## src/rtl/aclock_multi.sv

```systemverilog
// 24 h BCD time-of-day clock with NUM_ALARMS enable-gated alarm slots and a merged ring output.
// Optional snooze support is compiled in with `define ACLOCK_MULTI_SNOOZE_EN.

module aclock_slot (
  input  logic        clk,
  input  logic        rst_n,
  input  logic        wr,
  input  logic [13:0] din,
  input  logic        trig,
  input  logic [13:0] now,
  input  logic        on,
  input  logic        stop,
  input  logic        park,
  input  logic        wake,
  output logic        ring
);
  logic [13:0] alarm;

  // stop and a cleared enable dominate every set source, including same-edge triggers
  always_ff @(posedge clk or negedge rst_n) begin
    if (!rst_n) begin
      alarm <= '0;
      ring  <= 1'b0;
    end else begin
      if (wr) alarm <= din;
      ring <= on & ~stop & ((ring & ~park) | (trig & (alarm == now)) | wake);
    end
  end
endmodule

module aclock_multi #(
  parameter int CLK_DIV    = 10,
  parameter int NUM_ALARMS = 4,
  parameter int SNOOZE_MIN = 5,
  localparam int AW = (NUM_ALARMS > 1) ? $clog2(NUM_ALARMS) : 1,
  localparam int PW = (CLK_DIV > 1) ? $clog2(CLK_DIV) : 1
) (
  input  logic                  clk,
  input  logic                  reset,
  input  logic [1:0]            H_in1,
  input  logic [3:0]            H_in0,
  input  logic [2:0]            M_in1,
  input  logic [3:0]            M_in0,
  input  logic                  LD_time,
  input  logic                  LD_alarm,
  input  logic [AW-1:0]         AL_SEL,
  input  logic [NUM_ALARMS-1:0] AL_ON,
  input  logic                  STOP_al,
`ifdef ACLOCK_MULTI_SNOOZE_EN
  input  logic                  SNOOZE,
`endif
  output logic                  Alarm,
  output logic [AW-1:0]         Alarm_id,
  output logic                  LD_err,
  output logic [1:0]            H_out1,
  output logic [3:0]            H_out0,
  output logic [2:0]            M_out1,
  output logic [3:0]            M_out0,
  output logic [2:0]            S_out1,
  output logic [3:0]            S_out0
);
  logic [PW-1:0] pre;
  logic [1:0] h1, nh1;
  logic [3:0] h0, nh0, m0, nm0, s0, ns0;
  logic [2:0] m1, nm1, s1, ns1;
  logic valid, ld_ok, tick, trig, sel_bad, lt_q, la_q;
  logic [NUM_ALARMS-1:0] ring, wr, park, wake;

  assign valid = (H_in0 <= 4'd9) && (M_in0 <= 4'd9) && (M_in1 <= 3'd5) &&
                 ((H_in1 < 2'd2) || ((H_in1 == 2'd2) && (H_in0 <= 4'd3)));
  assign sel_bad = int'(AL_SEL) >= NUM_ALARMS;
  assign ld_ok   = LD_time & valid;
  // a held valid time load freezes the clock, so ticks are suppressed while it is high
  assign tick    = ~ld_ok & (pre == PW'(CLK_DIV - 1));
  assign trig    = tick & (s1 == 3'd5) & (s0 == 4'd9);

  always_comb begin
    {nh1, nh0, nm1, nm0, ns1, ns0} = {h1, h0, m1, m0, s1, s0};
    if (s0 != 4'd9) ns0 = s0 + 4'd1;
    else begin
      ns0 = 4'd0;
      if (s1 != 3'd5) ns1 = s1 + 3'd1;
      else begin
        ns1 = 3'd0;
        if (m0 != 4'd9) nm0 = m0 + 4'd1;
        else begin
          nm0 = 4'd0;
          if (m1 != 3'd5) nm1 = m1 + 3'd1;
          else begin
            nm1 = 3'd0;
            if ((h1 == 2'd2) && (h0 == 4'd3)) begin
              nh1 = 2'd0;
              nh0 = 4'd0;
            end else if (h0 == 4'd9) begin
              nh0 = 4'd0;
              nh1 = h1 + 2'd1;
            end else nh0 = h0 + 4'd1;
          end
        end
      end
    end
  end

  always_ff @(posedge clk or negedge reset) begin
    if (!reset) begin
      pre <= '0;
      {h1, h0, m1, m0, s1, s0} <= '0;
    end else if (ld_ok) begin
      pre <= '0;
      {h1, h0, m1, m0, s1, s0} <= {H_in1, H_in0, M_in1, M_in0, 3'd0, 4'd0};
    end else if (tick) begin
      pre <= '0;
      {h1, h0, m1, m0, s1, s0} <= {nh1, nh0, nm1, nm0, ns1, ns0};
    end else begin
      pre <= pre + PW'(1);
    end
  end

  // error reported only on the first cycle of a load so a held bad load pulses once
  always_ff @(posedge clk or negedge reset) begin
    if (!reset) begin
      lt_q   <= 1'b0;
      la_q   <= 1'b0;
      LD_err <= 1'b0;
    end else begin
      lt_q   <= LD_time;
      la_q   <= LD_alarm;
      LD_err <= (LD_time & ~lt_q & ~valid) |
                (LD_alarm & ~LD_time & ~la_q & (~valid | sel_bad));
    end
  end

`ifdef ACLOCK_MULTI_SNOOZE_EN
  localparam int SNZ = SNOOZE_MIN * 60;
  localparam int CW  = $clog2(SNZ + 1);
  logic [NUM_ALARMS-1:0] snoozed;
  logic [CW-1:0]         snz_cnt;
  logic                  take, expire;

  assign take   = SNOOZE & Alarm & ~STOP_al;
  assign expire = tick & (|snoozed) & (snz_cnt == CW'(1));
  assign park   = {NUM_ALARMS{take}};
  assign wake   = expire ? snoozed : '0;

  always_ff @(posedge clk or negedge reset) begin
    if (!reset) begin
      snoozed <= '0;
      snz_cnt <= '0;
    end else if (STOP_al || ld_ok) begin
      snoozed <= '0;
      snz_cnt <= '0;
    end else if (take) begin
      snoozed <= snoozed | ring;
      snz_cnt <= CW'(SNZ);
    end else if (tick && (|snoozed)) begin
      if (expire) snoozed <= '0;
      snz_cnt <= snz_cnt - CW'(1);
    end
  end
`else
  assign park = '0;
  assign wake = '0;
`endif

  for (genvar i = 0; i < NUM_ALARMS; i++) begin : g_slot
    assign wr[i] = LD_alarm & ~LD_time & valid & (int'(AL_SEL) == i);
    aclock_slot u_slot (
      .clk  (clk),
      .rst_n(reset),
      .wr   (wr[i]),
      .din  ({H_in1, H_in0, M_in1, M_in0}),
      .trig (trig),
      .now  ({nh1, nh0, nm1, nm0}),
      .on   (AL_ON[i]),
      .stop (STOP_al),
      .park (park[i]),
      .wake (wake[i]),
      .ring (ring[i])
    );
  end

  assign Alarm = |ring;

  always_comb begin
    Alarm_id = '0;
    for (int i = NUM_ALARMS - 1; i >= 0; i--)
      if (ring[i]) Alarm_id = AW'(i);
  end

  assign {H_out1, H_out0, M_out1, M_out0, S_out1, S_out0} = {h1, h0, m1, m0, s1, s0};
endmodule

```

## config.mk

```make
export PLATFORM = ihp-sg13g2
export DESIGN_NAME = aclock_multi
export DESIGN_NICKNAME = d
export VERILOG_FILES = /design/src/rtl/aclock_multi.sv
export SDC_FILE = /design/constraint.sdc
export NUM_CORES = 1
export LEC_CHECK = 0
export BUFFER_PORTS_ARGS = -buffer_cell sg13g2_buf_4
export CAP_MARGIN = 25
export CORE_MARGIN = 20
export CORE_UTILIZATION = 35
export CTS_CLUSTER_DIAMETER = 80
export CTS_CLUSTER_SIZE = 5
export DETAILED_ROUTE_END_ITERATION = 6
export SYNTH_ARGS = -nofsm -noshare
export SYNTH_HDL_FRONTEND = slang
export SYNTH_SLANG_ARGS = --single-unit
export TNS_END_PERCENT = 10
```

## constraint.sdc

```tcl
create_clock -name clk -period 2.45 [get_ports clk]
set_input_delay 0 -clock clk [delete_from_list [all_inputs] [get_ports clk]]
set_output_delay 0 -clock clk [all_outputs]
set_load 0.01 [all_outputs]
```

Yosys cells after proc, flatten, opt, wreduce, memory -nomap -nowiden
Index checks and enable logic that the tools add are counted.
- add/sub/neg operators: 7
- $lt $le $gt $ge: 5
- equal/unequal tests: 19
- multiplexer cells: 40
- bitwise logic cells: 37
- reductions and logical operators: 10
- operators with widths (cell ; count):
    $mux W4 ; 18
    $eq A13 B13 Y1 ; 4
    $mux W3 ; 10
    $and A1 B1 Y1 ; 26
    $mux W2 ; 12
    $add A4 B1 Y4 const B ; 4
    $eq A4 B4 Y1 const B ; 3
    $eq A2 B2 Y1 const B ; 4
    $le A4 B4 Y1 const B ; 2
    $ne A4 B4 Y1 const B ; 2
    $add A3 B1 Y3 const B ; 2
    $ne A3 B3 Y1 const B ; 2
    $not A1 Y1 ; 6
    $logic_and A1 B1 Y1 ; 5
    $or A1 B1 Y1 ; 5
    $eq A4 B2 Y1 const B ; 1
    $le A4 B2 Y1 const B ; 1
    $reduce_or A4 Y1 ; 1
    $eq A3 B3 Y1 const B ; 1
    $le A3 B3 Y1 const B ; 1
    $add A2 B1 Y2 const B ; 1
    $eq A2 B1 Y1 const B ; 1
    $logic_not A2 Y1 ; 1
    $lt A2 B2 Y1 const B ; 1
    other kinds (4) ; 4
- flip-flop bits (word level): 83
- input port bits: 24
- output and inout bits: 24

Longest topological paths before layout
Gate-level depths: netlist of the first run.
- word-level depth: 12
- gate-level depth with buffers: 11
- depth with buffers taken out: 8

Modules after synthesis
Synthesis of the first run repeated with hierarchy kept, for this count alone.
- cells, all modules: 432
- area, all modules: 8639.9 sq um
- by module, submodules not included (module ; instances ; cells an instance ; area each (sq um)):
    aclock_slot ; 4 ; 53 ; 1319.1
    aclock_multi ; 1 ; 220 ; 3363.6

Worst setup path after synthesis of the first run
Ideal clock, no wire load.
- path kind: register -> register
- start point: reg s0[0], in the netlist S_out0[0]
- end point: reg g_slot[3].u_slot.ring
- library setup time: 117 ps
- arrival: 1538 ps
- slack: 795 ps
- cell stages (with the launch flop): 11
- clock period less this slack: 1655 ps
- cell sequence: dfrbpq_1 buf_8 nand3b_1 or4_1 buf_4 nor4_2 mux2_1 nand2_1 nand4_1 nor4_2 a21o_1
- cells in the longest elaborated chain, start to end: 6
- ends and longest elaborated chain (what ; line ; source):
    from (decl) ; 64 ; logic [3:0] h0, nh0, m0, nm0, s0, ns0;
    from (signal assigned) ; 110 ; {h1, h0, m1, m0, s1, s0} <= {H_in1, H_in0, M_in1, M_in0, 3'd0, 4'd0};
    from (signal assigned) ; 113 ; {h1, h0, m1, m0, s1, s0} <= {nh1, nh0, nm1, nm0, ns1, ns0};
    $ne A4 B4 Y1 ; 79 ; if (s0 != 4'd9) ns0 = s0 + 4'd1;
    $mux W4, or another cell as far along ; 79 ;
    $eq A13 B13 Y1 ; 26 ; ring <= on & ~stop & ((ring & ~park) | (trig & (alarm == now)) | wake);
    $and A1 B1 Y1 * ; 26 ;
    $or A1 B1 Y1 * ; 26 ;
    $and A1 B1 Y1 * ; 26 ;
    to (signal assigned) ; 26 ;
    to (decl) ; 15 ; output logic ring
Mark *: on every way between the ends. The rest lies on a longest branch, timed or not.
A chain may end at the register's enable or synchronous reset.

Final worst setup path of the first run
- start point: reg s0[0], in the netlist S_out0[0]
- end point: reg g_slot[2].u_slot.ring
- cells in the longest elaborated chain, start to end: 6
- ends and longest elaborated chain (what ; line):
    $ne A4 B4 Y1 ; 79
    $mux W4, or another cell as far along ; 79
    $eq A13 B13 Y1 ; 26
    $and A1 B1 Y1 * ; 26
    $or A1 B1 Y1 * ; 26
    $and A1 B1 Y1 * ; 26
    to (signal assigned) ; 26
    to (decl) ; 15
Marked as above.

==> impl_metrics.yaml, run 1 <==
cts:
  clock_sinks: 83
  cts_root_buf: "buf_8"
  clk_pin_slew_ps: 30
  cts_made_buffers: 17
  cts_max_level: 4
  clockBufferDepth: 2
  cts_tree: "done"
  clk_latency_ps: 300
  cts_setup_buffers: 0
floorplan:
  initial_core_util_pct: 36.3
  ios: 48
  die_h_microns: 208
  tap_cells: 0
  coreArea_sq_um: 27200
  die-area_sq_um: 43300
  rows: 43
  die_x_microns: 208
detailed_routing:
  vias: 5114
  vias_per_cell: 6.71
  wl_per_cell_microns: 31.4
  ant_nets: 0
  totalWireLength_microns: 23900
  route.metal4.wl_microns: 999
  metal2_length_microns: 11200
  drtIter0Drc: 348
  route.metal3.wl_microns: 11600
  drcViolationCount: 0
  dr.pass1.iters: 5
global_routing:
  track_usage_pct: 7.60
  grt_pass1_vias: 5214
  grt_pass1_wl_microns: 36400
  grt-ovfl-total: 0
  grt_max_degree: 17
  antenna_found_initial: 0
placed_design:
  gp_congestion: 0.591
  io_buffers: 47
  dp_slack_ps: 344
  hpwl_microns: 18900
synthesis:
  synth_common_cells: "dfrbpq_1 (83), o21ai_1 (65), nand2_1 (57)"
  synth_most_common_cell: "dfrbpq_1"
  synth-seq-cells: 83
  syn_nets: 678
  yosysTopAreaCell: "dfrbpq_1"
  synthDistinctLibCells: 35
  synthSimpleGateAreaFrac_pct: 24.2
  synthFlopType: "dfrbpq_1"
  synth_comb_area_leader: "simple AND/OR/NAND/NOR gates"
  avgSynthCellArea_sq_um: 15.1
  yosys.area_share.xor_xnor_pct: 6.60
  synthCells: 654
  syn-cell-area_sq_um: 9890
  synth_top_area_share_pct: 41.1
  yosysWarnings: 1
  synthTopCellsByArea: "dfrbpq_1 (41%), mux2_1 (7.9%), o21ai_1 (6.0%)"
  synthMuxAreaShare_pct: 8.09
  synth_compound_area_share_pct: 13.6
  ys_seq_area_share_pct: 41.1
timing:
  timing.final.crit_share_pct: 88.4
  fin_worst_skew_ps: 11.4
  setup_ws_ps: 284
  fin_crit_ps: 2170
  worstMarginPinSlew_ps: 630
  rsz0062_at_grt: "false"
  drv_fanout: 1
  setup-violations-final: 0
  fin_setup_tns_ps: 0
  final-max-slew-violation-count: 0
  hold_viol: 0
  max_slew_margin_pct: 74.9
  max_freq_mhz: 462
critical_path:
  end_kind: "flip-flop"
  crit_required_ps: 2620
  crit_path_max_fanout: 7
  crit_type: "reg -> reg"
  r2r.worst_path.cells: 10
  cp.arrival_ps: 2330
  worst_setup_path_start_kind: "flip-flop"
final_layout:
  multiInputGateArea_sq_um: 5200
  nets: 775
  syn2layout_area_growth_pct: 19.0
  n_antenna_cell: 0
  fillers: 1679
  drive_gt1_share_pct: 10.6
  seq_area_sq_um: 4070
pwr:
  p_leak_nw: 1030
  power_density_nw_per_um2: 420
  ir_drop_mv: 6.76
status:
  violations: "max-fanout violations"
  status: "complete, but fails checks"
worst_hold_path:
  min_path_cells: 4
  worstHoldPathType: "in -> reg"
flow_run:
  cap_violations: 0
==> layout make-up <==
cell class | count | area share, %
multi-input cells | 488 | 44.1
flip-flops and latches | 83 | 34.5
repair buffers | 126 | 12.8
clock buffers | 17 | 6.36
inverters | 35 | 1.62
clock inverters | 13 | 0.601
==> power breakdown <==
| group | switching, mW | internal, mW | total, mW |
|---|---|---|---|
| clock | 0.459 | 0.993 | 1.45 |
| sequential | 0.216 | 2.20 | 2.41 |
| combinational | 0.594 | 0.488 | 1.08 |
==> kinds of logic after synthesis <==
logic type | count (synthesis)
AO/OA/AOI/OAI | 136
multiplexers | 44
flip-flops | 83
XOR/XNOR | 45
buffers and inverters | 83
AND/OR/NAND/NOR | 263
==> placed cells by master, fill, tap and decap left out, types with 26 or more instances in the layout <==
cell type	instances
o21ai_1	65
dfrbpq_1	83
nand2_1	57
inv_1	48
nor2_1	52
a21oi_1	40
dlygate4sd3_1	26
buf_1	47
buf_4	47
xnor2_1	34
nor3_1	31
mux2_1	43
==> worst paths after layout <==
check	from	to	slack, ps
worst max-delay path	S_out0[0]	g_slot[2].u_slot.ring	280
worst min-delay path	STOP_al	g_slot[3].u_slot.ring	100
worst max register to register	S_out0[0]	g_slot[2].u_slot.ring	280
worst min register to register	g_slot[3].u_slot.alarm[9]	g_slot[3].u_slot.alarm[9]	310
max in group asynchronous	reset	S_out0[2]	1440
min in group asynchronous	reset	g_slot[3].u_slot.alarm[3]	300
==> sequential cells by signal, summed over array words and instances, names as in the netlist <==
| signal | count |
|---|---|
| S_out1 | 3 |
| H_out1 | 2 |
| g_slot.u_slot.ring | 4 |
| g_slot.u_slot.alarm | 52 |
| M_out0 | 4 |
| LD_err | 1 |
| H_out0 | 4 |
| M_out1 | 3 |
| la_q | 1 |
| lt_q | 1 |
| pre | 4 |
| S_out0 | 4 |
==> through the flow <==
step	utilization (%)	instances	instance area [sq um]	hold slack [ps]	power [mW]
final	43.2	762	11800	96.9	4.95
after global routing	43.2	762	11800	82.5	5.15
after CTS	43.2	762	11800	69.8	4.95
after detailed placement	38.7	706	10500	96.1	3.47
after global placement	38.7	706	10500	94.6	3.46
after floorplan	-	654	9890	32.2	3.09
==> what timing repair did <==
item,CTS,global route
endpoints found under the hold margin,72,0
resized for setup,0,0
hold buffers,26,0
==> worst max-delay path, cell delays in order (launching register included) <==
cell and delay, ps:
dfrbpq_1 250, nand3b_1 200, or4_1 340, buf_1 150, buf_1 150, nor2_1 210, xnor2_1 110, a221oi_1 170
and4_1 230, nand4_1 120, o21ai_1 110
==> layer usage <==
metal | vias up | part of all wire, % | GRT usage, %
Metal1 | 2555 | - | -
Metal2 | 2383 | 47 | 17.2
Metal3 | 172 | 49 | 13.3
Metal4 | 4 | 4.2 | 0.145
Metal5 | - | 0.53 | 0.147
Note: power is estimated with default switching activity, not from simulation.
==> inputs of run 2 (changes only) <==
--- a/config.mk
+++ b/config.mk
@@ -8,9 +8,8 @@
 export BUFFER_PORTS_ARGS = -buffer_cell sg13g2_buf_4
 export CAP_MARGIN = 25
 export CORE_MARGIN = 20
-export CORE_UTILIZATION = 35
+export CORE_UTILIZATION = 33
 export CTS_CLUSTER_DIAMETER = 80
-export CTS_CLUSTER_SIZE = 5
 export DETAILED_ROUTE_END_ITERATION = 6
 export SYNTH_ARGS = -nofsm -noshare
 export SYNTH_HDL_FRONTEND = slang
==> run 2 against run 1 <==
Effect of this change:
- the flow still finishes with violations (max-fanout violations)
- flip-flop and latch count unchanged
- setup slack better by 57 ps
- register-to-register slack better by 60 ps
- fmax up 2.7%
- core utilization down 3.3 points
- critical path type unchanged
==> impl_metrics.yaml, run 2 (synthesized netlist as in run 1, its figures left out) <==
floorplan:
  tap_cells: 0
  die_h_microns: 213
  ios: 48
  coreArea_sq_um: 29400
  rows: 45
  initial_core_util_pct: 33.7
  die-area_sq_um: 45400
  die_x_microns: 213
pwr:
  power.share.clock_pct: 29.3
  ir_drop_mv: 7.80
  p_sw_mw: 1.26
  switching_share_pct: 25.6
  power_density_nw_per_um2: 421
  total_power_mw: 4.94
  p_seq_share_pct: 48.9
  p_leak_nw: 1170
  p_int_mw: 3.68
  p_comb_share_pct: 21.7
global_routing:
  grt_pass1_wl_microns: 36700
  grt-ovfl-total: 0
  track_usage_pct: 7.26
  grt_max_degree: 17
  antenna_found_initial: 0
  grt_pass1_vias: 5327
timing:
  rsz0062_at_grt: "false"
  fin_worst_skew_ps: 11.6
  fin_setup_tns_ps: 0
  timing.final.crit_share_pct: 86.1
  max_freq_mhz: 474
  final-max-slew-violation-count: 0
  drv_fanout: 1
  max_slew_margin_pct: 75.7
  worstMarginPinSlew_ps: 610
  hold_viol: 0
  fin_crit_ps: 2110
  setup-violations-final: 0
cts:
  cts_hold_buf: 23
  cts_setup_buffers: 0
  cts_tree: "done"
  clk_pin_slew_ps: 30
  cts_root_buf: "buf_8"
  cts_max_level: 4
  clk_latency_ps: 310
  clockBufferDepth: 2
  cts_made_buffers: 17
  cts.repair.resized: 0
  clock_sinks: 83
final_layout:
  syn2layout_area_growth_pct: 18.6
  final_cell_mix: "dfrbpq_1 (83), o21ai_1 (65), nand2_1 (57), nor2_1 (52)"
  finish.utilization_pct: 39.9
  largest_register_ffs: 52
  drive_gt1_share_pct: 10.4
  fillers: 1852
  n_antenna_cell: 0
  final_common_cell: "dfrbpq_1"
  top_register: "g_slot.u_slot.alarm"
  nets: 772
  final_cell_area_sq_um: 11700
detailed_routing:
  wl_per_cell_microns: 31.5
  dr.pass1.iters: 4
  ant_nets: 0
  drcViolationCount: 0
  vias: 5068
  totalWireLength_microns: 23900
  vias_per_cell: 6.68
  metal2_length_microns: 11600
  drtIter0Drc: 300
  route.metal4.wl_microns: 994
  route.metal3.wl_microns: 11300
critical_path:
  end_kind: "flip-flop"
  crit_required_ps: 2640
  crit_type: "reg -> reg"
  cp.arrival_ps: 2300
  worst_setup_path_start_kind: "flip-flop"
  crit_path_max_fanout: 7
placed_design:
  postPlaceCellArea_sq_um: 10500
  io_buffers: 47
  gp_congestion: 0.546
  hpwl_microns: 18800
flow_run:
  cap_violations: 0
status:
  violations: "max-fanout violations"
  status: "complete, but fails checks"
worst_hold_path:
  worstHoldPathType: "in -> reg"
-- run 2: final cells by class --
class	count	area [sq um]	share of cell area [%]
inverter	35	191	1.62
timing repair buffer	123	1460	12.4
multi-input combinational	488	5200	44.3
sequential	83	4070	34.7
clock buffer	17	749	6.39
clock inverter	13	70.8	0.603
-- run 2: metal layers --
layer   global-route usage [%]  vias to the layer above  part of all wire (%)
Metal1                       -                     2548                     -
Metal2                    17.3                     2375                    49
Metal3                    12.2                      145                    47
Metal4                   0.138                        0                   4.2
Metal5                       0                        -                     0
-- run 2: final timing paths --
| check | from | end | slack (ps) | cells past startpoint |
|---|---|---|---|---|
| min reg2reg | g_slot[1].u_slot.alarm[0] | g_slot[1].u_slot.alarm[0] | 330 | 1 |
| max in group asynchronous | reset | g_slot[1].u_slot.alarm[0] | 1410 | 5 |
| max reg2reg | S_out0[0] | g_slot[3].u_slot.ring | 340 | 10 |
| max | S_out0[0] | g_slot[3].u_slot.ring | 340 | 10 |
| min | AL_SEL[1] | g_slot[1].u_slot.alarm[4] | 30 | 4 |
| min in group asynchronous | reset | g_slot[2].u_slot.alarm[5] | 290 | 2 |
-- run 2: power groups by stage --
stage	registers (mW)	logic (mW)	clock network [mW]
3_5_place_dp	2.43	1.04	0
6_report	2.42	1.07	1.45
3_3_place_gp	2.43	1.04	0
5_1_grt	2.45	1.18	1.53
2_1_floorplan	2.34	0.751	0
4_1_cts	2.42	1.07	1.47
-- run 2: worst max-delay path, stage by stage (launching register included) --
cell,delay (ps)
dfrbpq_1,250
nand3b_1,210
or4_1,320
buf_1,160
nor3_2,210
buf_1,200
nor3_1,70
nor4_1,140
nand4_1,180
nor4_2,120
a21o_1,130
-- run 2: metrics by stage --
stage	instances	worst slack (ps)	hold slack, ps
floorplan	654	795	32.2
global placement	706	459	98.1
detailed placement	706	415	96.4
CTS	759	387	18.0
global route	759	210	29.9
finish	759	341	29.2
==> inputs of run 3 (changes only) <==
--- a/config.mk
+++ b/config.mk
@@ -13,5 +13,6 @@
 export DETAILED_ROUTE_END_ITERATION = 6
 export SYNTH_ARGS = -nofsm -noshare
 export SYNTH_HDL_FRONTEND = slang
+export SYNTH_HIERARCHICAL = 1
 export SYNTH_SLANG_ARGS = --single-unit
 export TNS_END_PERCENT = 10
==> run 3 against run 2 <==
Effect of this change:
- the flow still finishes with violations (max-fanout violations)
- clock power barely moved
- combinational power fell by 14%
- via count fell by 30%
- final cell count fell by 26%
- largest cell class is now sequential cells
==> impl_metrics.yaml, run 3 <==
critical_path:
  worstReg2RegEnd: "g_slot[3].u_slot/ring"
  crit_path_max_fanout: 8
  r2r-start: "S_out0[2]"
  r2r.worst_path.cells: 10
  cp.arrival_ps: 2260
  crit_required_ps: 2610
  crit_type: "reg -> reg"
  endpoint: "g_slot[3].u_slot/ring"
  worstSetupStartpoint: "S_out0[2]"
  end_kind: "flip-flop"
  worst_setup_path_start_kind: "flip-flop"
  r2r_setup_slack_ps: 340
synthesis:
  synthFlopType: "dfrbpq_1"
  ys_seq_area_share_pct: 49.3
  syn-cell-area_sq_um: 8640
  synthTopCellsByArea: "dfrbpq_1 (49%), mux2_1 (16%), xor2_1 (7.9%)"
  synth_top_area_share_pct: 49.3
  yosysTopAreaCell: "dfrbpq_1"
  yosysWarnings: 7
  synth-seq-cells: 87
  synthCells: 432
  synth_common_cells: "dfrbpq_1 (87), mux2_1 (76), xor2_1 (47)"
  avgSynthCellArea_sq_um: 20.0
  synthDistinctLibCells: 31
  synth_most_common_cell: "dfrbpq_1"
timing:
  fin_setup_tns_ps: 0
  drv_fanout: 1
  max_slew_margin_pct: 77.9
  setup-violations-final: 0
  final-max-slew-violation-count: 0
  max_freq_mhz: 475
  setup_ws_ps: 344
  worstMarginPinSlew_ps: 555
  fin_worst_skew_ps: 8.79
  rsz0062_at_grt: "false"
  timing.final.crit_share_pct: 85.9
  whs_ps: 62.0
  hold_viol: 0
  fin_crit_ps: 2110
detailed_routing:
  vias_per_cell: 6.27
  dr.pass1.iters: 4
  vias: 3528
  drtIter0Drc: 89
  ant_nets: 0
  totalWireLength_microns: 17200
  wl_per_cell_microns: 30.5
  drcViolationCount: 0
  metal2_length_microns: 8770
  route.metal3.wl_microns: 7780
  route.metal4.wl_microns: 618
floorplan:
  die_x_microns: 202
  rows: 42
  die_h_microns: 202
  die-area_sq_um: 40700
  tap_cells: 0
  coreArea_sq_um: 25600
  initial_core_util_pct: 33.7
  ios: 48
worst_hold_path:
  worstHoldPathType: "in -> reg"
cts:
  cts_root_buf: "buf_8"
  cts_made_buffers: 17
  clockBufferDepth: 2
  clk_latency_ps: 300
  cts_max_level: 4
  clk_pin_slew_ps: 30
  cts_tree: "done"
  clock_sinks: 87
global_routing:
  antenna_found_initial: 0
  grt_pass1_vias: 3800
  grt_pass1_wl_microns: 26900
  grt_max_degree: 17
  grt-ovfl-total: 0
  track_usage_pct: 5.80
final_layout:
  syn2layout_area_growth_pct: 24.2
  top_register: "g_slot.u_slot/alarm"
  stdcell_count: 563
  final_cell_area_sq_um: 10700
  largest_register_ffs: 56
  n_antenna_cell: 0
  final_common_cell: "dfrbpq_1"
  drive_gt1_share_pct: 15.1
  final_cell_mix: "dfrbpq_1 (87), mux2_1 (76), buf_4 (48), xor2_1 (47), buf_1 (27)"
  nets: 580
pwr:
  p_seq_share_pct: 51.2
  switching_share_pct: 21.9
  p_leak_nw: 1000
  power.share.clock_pct: 29.7
  power_density_nw_per_um2: 452
  ir_drop_mv: 4.95
  p_int_mw: 3.79
  p_sw_mw: 1.06
  p_comb_share_pct: 19.1
status:
  violations: "max-fanout violations"
  status: "complete, but fails checks"
placed_design:
  dp_cells: 513
  postPlaceCellArea_sq_um: 9540
  hpwl_microns: 13300
  gp_congestion: 0.498
  io_buffers: 47
  dp_slack_ps: 396
flow_run:
  cap_violations: 0
-- run 3: cell count changes after synthesis, moves of 10 or more --
cell and change:
o21ai_1 -51, nand2_1 -39, xor2_1 +36, mux2_1 +33
buf_1 -30, nor2_1 -28, nor3_1 -26, a21oi_1 -25
inv_1 -19, a221oi_1 -11, nand3_1 -11, nor4_1 -10
-- run 3: cells by family after synthesis --
group                  Yosys count  synth area share, %
AO/OA/AOI/OAI                   38                 4.26
buffers and inverters           28                 2.48
multiplexers                    76                 16.0
flip-flops                      87                 49.3
other                            1               0.0840
XOR/XNOR                        72                 12.1
AND/OR/NAND/NOR                130                 15.8
-- run 3: power groups by stage --
stage	logic [mW]	clock network (mW)	registers (mW)
floorplan	0.610	0	2.47
global placement	0.891	0	2.49
detailed placement	0.904	0	2.50
CTS	0.933	1.46	2.48
global route	1.01	1.52	2.51
finish	0.925	1.44	2.48
-- run 3: layout make-up --
type                       count  area [sq um]
sequential                    87          4260
clock inverter                 9          49.0
fill                        1526         14900
clock buffer                  17           749
multi-input combinational    316          4160
inverter                      16          87.1
tie                           16           116
timing repair buffer         102          1310
-- run 3: repair_timing --
| item | 4_1_cts | 5_1_grt |
|---|---|---|
| hold buffers | 24 | 0 |
| gates resized for setup | 0 | 0 |
| endpoints found under the hold margin | 76 | 0 |
| setup buffers | 0 | 0 |
-- run 3: metal layers --
layer	track usage, %	vias to the layer above	share of wire (%)
Metal1	-	1824	-
Metal2	14.4	1611	51
Metal3	9.27	89	45
Metal4	0.161	4	3.6
Metal5	0	-	0.064
-- run 3: how the worst min path moves through the flow --
stage               slack [ps]                          to       from  depth (start not counted)
detailed placement         100                        la_q   LD_alarm                          1
global route                40  g_slot[0].u_slot/alarm[13]  AL_SEL[0]                          3
floorplan                   30                        la_q   LD_alarm                          0
global placement           100                        la_q   LD_alarm                          1
CTS                         40  g_slot[0].u_slot/alarm[13]  AL_SEL[0]                          3
finish                      60  g_slot[0].u_slot/alarm[13]  AL_SEL[0]                          3
-- run 3: worst max-delay path, cell delays in order (launching register included) --
cell and delay (ps):
dfrbpq_1 210, nand2b_1 160, or3_1 210, buf_1 160, nor2_1 200, nand2_1 110, xnor2_1 300, xor2_1 160
nor4_2 160, nand4_1 170, a21oi_1 130
-- run 3: per-stage QoR --
step	util, %	total power, mW
CTS	41.9	4.88
detailed placement	37.3	3.40
floorplan	-	3.08
global placement	37.3	3.38
finish	41.9	4.85
global route	41.9	5.04
